`config.mk`:
```
export PLATFORM = asap7
export DESIGN_NAME = tc_moore_flat
export DESIGN_NICKNAME = d
export VERILOG_FILES = /design/src/rtl/tc_moore_if.sv /design/src/rtl/tc_moore.sv /design/src/flat_wrapper.sv
export SDC_FILE = /design/constraint.sdc
export NUM_CORES = 1
export LEC_CHECK = 0
export BUFFER_PORTS_ARGS = -buffer_cell BUFx2_ASAP7_75t_R
export CAP_MARGIN = 25
export CORE_AREA = 1 1 5.1 5.3
export CORNER = TC
export CTS_CLUSTER_DIAMETER = 40
export DETAILED_ROUTE_END_ITERATION = 12
export DIE_AREA = 0 0 6.1 6.3
export PLACE_DENSITY_LB_ADDON = 0.1
export SLEW_MARGIN = 20
export SYNTH_ARGS = -nofsm -noshare
export SYNTH_HDL_FRONTEND = slang
export SYNTH_SLANG_ARGS = --single-unit
```
`constraint.sdc`:
```
# times in ps, capacitances in fF
create_clock -name CLK -period 337 [get_ports CLK]
set_input_delay 33.7 -clock CLK [delete_from_list [all_inputs] [get_ports CLK]]
set_output_delay 33.7 -clock CLK [all_outputs]
set_load 2 [all_outputs]
```
`src/rtl/tc_moore_if.sv`:
```
// Sensor and lamp bundle for the two-street traffic-light controller.
// The controller takes the slave side; the environment driving the sensors takes the master side.
interface tc_moore_if;
    logic       T_A;
    logic       T_B;
    logic [2:0] L_A;
    logic [2:0] L_B;

    modport master (output T_A, output T_B, input L_A, input L_B);
    modport slave  (input T_A, input T_B, output L_A, output L_B);
endinterface

```
`src/rtl/tc_moore.sv`:
```
// Moore two-street traffic-light controller: green held while its street has traffic,
// timed yellow on every hand-over. Lamps are registered decodes of the state.
module tc_moore #(
    parameter int YELLOW_CYCLES    = 1,
    parameter int MIN_GREEN_CYCLES = 1
) (
    input  logic        CLK,
    input  logic        R,
    tc_moore_if.slave   bus
);

    typedef enum logic [1:0] {
        S0 = 2'd0,  // A green, B red
        S1 = 2'd1,  // A yellow, B red
        S2 = 2'd2,  // A red, B green
        S3 = 2'd3   // A red, B yellow
    } state_t;

    localparam logic [3:0] YEL_LAST = 4'(YELLOW_CYCLES - 1);
    localparam logic [3:0] MIN_LAST = 4'(MIN_GREEN_CYCLES - 1);
    localparam logic [2:0] LAMP_G   = 3'b001;
    localparam logic [2:0] LAMP_Y   = 3'b010;
    localparam logic [2:0] LAMP_R   = 3'b100;

    function automatic logic [2:0] lamp_a(input state_t s);
        logic [2:0] l;
        case (s)
            S0:      l = LAMP_G;
            S1:      l = LAMP_Y;
            default: l = LAMP_R;
        endcase
        return l;
    endfunction

    function automatic logic [2:0] lamp_b(input state_t s);
        logic [2:0] l;
        case (s)
            S2:      l = LAMP_G;
            S3:      l = LAMP_Y;
            default: l = LAMP_R;
        endcase
        return l;
    endfunction

    // Power-up values let the block run correctly without R ever being asserted.
    state_t     state_r = S0;
    logic [3:0] cnt_r   = 4'd0;
    logic [2:0] l_a_r   = 3'b001;
    logic [2:0] l_b_r   = 3'b100;

    state_t     state_s;
    logic [3:0] cnt_s;

    // Next-state and phase-counter logic.
    always_comb begin
        state_s = state_r;
        cnt_s   = 4'd0;
        case (state_r)
            S0: begin
                if ((cnt_r >= MIN_LAST) && !bus.T_A) begin
                    state_s = S1;
                end else begin
                    state_s = S0;
                end
            end
            S1: begin
                if (cnt_r == YEL_LAST) begin
                    state_s = S2;
                end else begin
                    state_s = S1;
                end
            end
            S2: begin
                if ((cnt_r >= MIN_LAST) && !bus.T_B) begin
                    state_s = S3;
                end else begin
                    state_s = S2;
                end
            end
            S3: begin
                if (cnt_r == YEL_LAST) begin
                    state_s = S0;
                end else begin
                    state_s = S3;
                end
            end
            default: state_s = S0;
        endcase

        if (state_s != state_r) begin
            cnt_s = 4'd0;
        end else if (cnt_r == 4'd15) begin
            cnt_s = 4'd15;
        end else begin
            cnt_s = cnt_r + 4'd1;
        end
    end

    // State, counter and lamp registers; lamps follow the new state on the same edge.
    always_ff @(posedge CLK) begin
        if (R) begin
            state_r <= S0;
            cnt_r   <= 4'd0;
            l_a_r   <= lamp_a(S0);
            l_b_r   <= lamp_b(S0);
        end else begin
            state_r <= state_s;
            cnt_r   <= cnt_s;
            l_a_r   <= lamp_a(state_s);
            l_b_r   <= lamp_b(state_s);
        end
    end

    assign bus.L_A = l_a_r;
    assign bus.L_B = l_b_r;

endmodule

```
`src/flat_wrapper.sv`:
```
// flat-port wrapper written by rule: the top's interface ports become plain ports
module tc_moore_flat 
#(
    parameter int YELLOW_CYCLES    = 1,
    parameter int MIN_GREEN_CYCLES = 1
)
  (CLK, R, bus_T_A, bus_T_B, bus_L_A, bus_L_B);
  tc_moore_if bus_i ();
  input  logic CLK;
  input  logic R;
  input wire logic [$bits(bus_i.T_A)-1:0] bus_T_A;
  input wire logic [$bits(bus_i.T_B)-1:0] bus_T_B;
  output wire logic [$bits(bus_i.L_A)-1:0] bus_L_A;
  output wire logic [$bits(bus_i.L_B)-1:0] bus_L_B;
  assign bus_i.T_A = bus_T_A;
  assign bus_i.T_B = bus_T_B;
  assign bus_L_A = bus_i.L_A;
  assign bus_L_B = bus_i.L_B;
  tc_moore #(.YELLOW_CYCLES(YELLOW_CYCLES), .MIN_GREEN_CYCLES(MIN_GREEN_CYCLES)) u_core (.CLK(CLK), .R(R), .bus(bus_i));
endmodule
```
=== After elaboration in Yosys (flattened, before gate mapping) ===
Cells that the tools add are included.
Widths: inputs -> output; s select.

* Add/sub/neg operators: 1
* Eq/ne operators: 8
* Muxes and demuxes: 8
* Reductions and logical operators: 4

{| class="wikitable"
|+ Operators by type and width
! kind !! count
|-
| $pmux 3 s2 || 2
|-
| $eq 2x2->1 const B || 4
|-
| $pmux 2 s4 || 1
|-
| $add 4x1->4 const B || 1
|-
| $eq 2x1->1 const B || 2
|-
| $eq 4x4->1 const B || 1
|-
| $logic_not 2->1 || 2
|-
| $logic_not 4->1 || 1
|-
| $mux 2 || 2
|-
| $mux 4 || 1
|-
| $mux 1 || 2
|-
| $ne 2x2->1 || 1
|-
| $reduce_or 2->1 || 1
|}

* Flip-flop bits (word level): 12
* Input bits: 4
* Output and inout bits: 6
* Logic and storage cells: 25

=== Depth between registers and ports, before layout ===
* Depth after elaboration: 5
* Depth in mapped cells: 4
* Mapped depth without buffers: 3

=== Worst setup path after synthesis ===
OpenSTA, ideal clock, no wires.

* Kind: register to register
* Start point: register u_core.cnt_r[0]
* End point: register u_core.l_b_r[0] (netlist: u_core.bus.L_B[0])
* Library setup time: 21.2 ps
* Arrival: 167.0 ps
* Required time: 315.8 ps
* Path slack: 148.8 ps
* Stages on the path, launching flop included: 4
* Buffers on the path: 0
* Period minus slack after synthesis: 188.2 ps
* Cells stage by stage: DFFHQNx1 NAND2x1 OR5x1 NAND2x1

* Longest elaborated chain between the ends: 5
* Elaborated cells between the ends (all ways): 7
* Those cells by class: eq/ne (2); mux (4); reduce/logical (1)

{| class="wikitable"
|+ RTL lines
! item !! line !! text
|-
| start: declaration || tc_moore.sv:47 || <nowiki>logic [3:0] cnt_r = 4'd0;</nowiki>
|-
| start signal: assignment || tc_moore.sv:108 || <nowiki>cnt_r <= cnt_s;</nowiki>
|-
| $logic_not 4->1 * || tc_moore.sv:67, tc_moore.sv:81 ||
|-
| $mux 2, on equally long branches || tc_moore.sv:81, tc_moore.sv:67 ||
|-
| $pmux 2 s4 * || tc_moore.sv:58 || <nowiki>case (state_r)</nowiki>
|-
| $eq 2x2->1 || tc_moore.sv:37 || <nowiki>case (s)</nowiki>
|-
| $pmux 3 s2 * || tc_moore.sv:37 ||
|-
| end signal: assignment || tc_moore.sv:105 || <nowiki>l_b_r <= lamp_b(S0);</nowiki>
|-
| end signal: assignment || tc_moore.sv:110 || <nowiki>l_b_r <= lamp_b(state_s);</nowiki>
|-
| end: declaration || tc_moore.sv:49 || <nowiki>logic [2:0] l_b_r = 3'b100;</nowiki>
|}

Mark *: on every way between the ends. The rest lies on a longest branch, timed or not.
A chain may end at the register's enable or synchronous reset.

==> results.json <==
{
  "required_ps": 303,
  "cts_made_buffers": 3,
  "htreeDepth": 1,
  "worstRegToRegCells": 3,
  "num-fill-cells": 88,
  "place.gp.congestion": 0.497,
  "ant_nets": 0,
  "yosysWarnings": 1,
  "drtPass1Iterations": 2,
  "setup_viol": 0,
  "fp.dieW_microns": 6.10,
  "netlist_instances": 54,
  "cts_tree": "done",
  "insertion_delay_ps": 41,
  "fin_nets": 70,
  "synth_compound_area_share_pct": 20.7,
  "overflow": 0,
  "synth_comb_area_leader": "simple AND/OR/NAND/NOR gates",
  "cts_hold_buf": 0,
  "ys_seq_area_share_pct": 43.0,
  "start_kind": "flop",
  "die_y_microns": 6.30,
  "dr_total_vias": 487,
  "rsz0062_at_grt": "no",
  "arrival_ps": 163,
  "post_synth.cell_area_avg_sq_um": 0.138,
  "tightestPinTransition_ps": 78.0,
  "hp-class": "in -> reg",
  "grt_pass1_vias": 455,
  "async_reset_ff_share_pct": 0,
  "hold_depth": 2,
  "fin_skew_ps": 2.59,
  "grtUsageTotal_pct": 4.06,
  "synthAdderAreaFrac_pct": 0,
  "period_minus_slack_ps": 197,
  "cts-root-buf": "BUFx2",
  "ys_seq_elements": 11,
  "ctsResizeCount": 0,
  "critical_path_class": "reg -> out",
  "synthesis.area_sq_um": 7.47,
  "fmax_mhz": 5080,
  "dp_hpwl_microns": 85,
  "rows": 15,
  "core-area_sq_um": 16.4,
  "crit_path_end_kind": "primary output",
  "viasPerCell": 5.13,
  "area_growth_pct": 21.5,
  "diodes": 0,
  "routed_wl_microns": 114,
  "slew-limit-headroom_pct": 75.6,
  "remaining_drc_errors": 0,
  "portBuffers": 9,
  "status": "completed",
  "postCtsSetupRepairBufs": 0,
  "leakagePower_nw": 6.85,
  "first_iter_violations": 5,
  "synthSimpleGateAreaFrac_pct": 26.0,
  "syn_nets": 58,
  "multi_input_area_sq_um": 3.48,
  "cts_buffer_depth": 2,
  "vdd_drop_max_mv": 1.98,
  "synth_ff_type": "DFFHQNx1",
  "max_cap_violations": 0,
  "wl_per_cell_microns": 1.20,
  "p_per_area_mw_per_mm2": 12100,
  "layout-drive-gt1-share_pct": 41.5,
  "synth_xor_area_share_pct": 0,
  "die-area_sq_um": 38.4,
  "fin_crit_sh_pct": 58.4,
  "grt_max_degree": 8,
  "crit_fanout": 6,
  "slew_viol_final": 0,
  "total_power_uw": 110,
  "yosysUniqueCellTypes": 25,
  "cts.clk_slew.worst_paths_ps": 21,
  "totalNegativeSetupSlack_ps": 0,
  "start_util_pct": 45.5,
  "seq_area_sq_um": 3.21,
  "rrSetupSlack_ps": 143,
  "hold_viol_final": 0,
  "grt_pass1_wl_microns": 187,
  "cts.sinks": 11,
  "io-pin-count": 10
}
path summary, 6_finish.rpt:
check / start / to
worst max-delay path: u_core.state_r[1] / bus_L_A[2]
worst min-delay path: R / u_core.state_r[0]
worst max register to register: u_core.cnt_r[2] / u_core.bus.L_B[0]
worst min register to register: u_core.state_r[0] / u_core.state_r[0]
metrics by stage:
stage	instance area [sq um]	hold WS (ps)	utilization (%)	setup WS, ps	instances
floorplan	7.46	29.4	-	149	54
global placement	8.78	56.2	53.5	141	91
detailed placement	8.78	56.6	53.5	141	91
CTS	9.07	10.1	55.3	141	95
global route	9.07	9.85	55.3	135	95
finish	9.07	8.89	55.3	140	95
layout by cell type, fill, tap and decap left out:
cell type and n:
OR4x2 1, AND3x1 1, AO221x1 1, OR4x1 1
INVx1 10, INVx2 2, OA31x2 1, OR2x2 1
AOI211x1 1, AND2x2 2, BUFx2 13, AO211x2 1
NAND2x1 3, OR5x1 1, NOR2x1 1, AO21x1 1
NAND2x2 1, AND4x1 2, AND5x2 1, OA21x2 1
OAI21x1 2, DFFHQNx1 11, OR3x1 3, OA211x2 3
final cells by class:
| cell class | count | area share (%) |
|---|---|---|
| clock buffers | 4 | 3.22 |
| inverters | 12 | 6.11 |
| multi-input cells | 29 | 38.4 |
| flip-flops and latches | 11 | 35.4 |
| well taps | 30 | 9.65 |
| repair buffers | 9 | 7.23 |
Yosys cell counts (all sizes together) (2+ instances only):
| cell type | n | share of area (%) |
|---|---|---|
| BUF | 2 | 2.9 |
| OR4 | 2 | 2.9 |
| AND2 | 2 | 2.3 |
| AND4 | 2 | 2.7 |
| INV | 12 | 7.4 |
| DFFHQN | 11 | 43 |
| OAI21 | 2 | 3.1 |
| NAND2 | 4 | 5.5 |
| OR3 | 3 | 3.5 |
| OA211 | 3 | 4.7 |
layer usage:
layer | global-route usage [%] | part of all wire (%) | wire length (microns) | vias to the layer above
M1 | - | - | - | 206
M2 | 9.04 | 43 | 49 | 250
M3 | 6.27 | 44 | 50 | 21
M4 | 1.72 | 6.1 | 7 | 10
M5 | 3.37 | 6.1 | 7 | 0
M6 | 0 | 0 | 0 | 0
M7 | 0 | 0 | 0 | -
sequential cells by signal, indices dropped and copies added, names as in the netlist:
name,flops
u_core.bus.L_A,2
u_core.bus.L_B,3
u_core.cnt_r,4
u_core.state_r,2
report_power, final:
part           switching [mW]  total (mW)  internal (mW)
sequential            0.00649      0.0553         0.0488
combinational          0.0147      0.0292         0.0145
clock                  0.0130      0.0250         0.0120
kinds of logic (layout without fill, tap and decap cells):
group                  count (synthesis)  in the layout
and+or+nand+nor                       18             18
buffers and inverters                 14             25
AOI/OAI and AO/OA                     11             11
DFF                                   11             11
worst max-delay path, cell delays in order, from the launching register on:
cell	delay, ps
DFFHQNx1	70
INVx2	25
BUFx2	27
(Power assumes the default switching activity.)
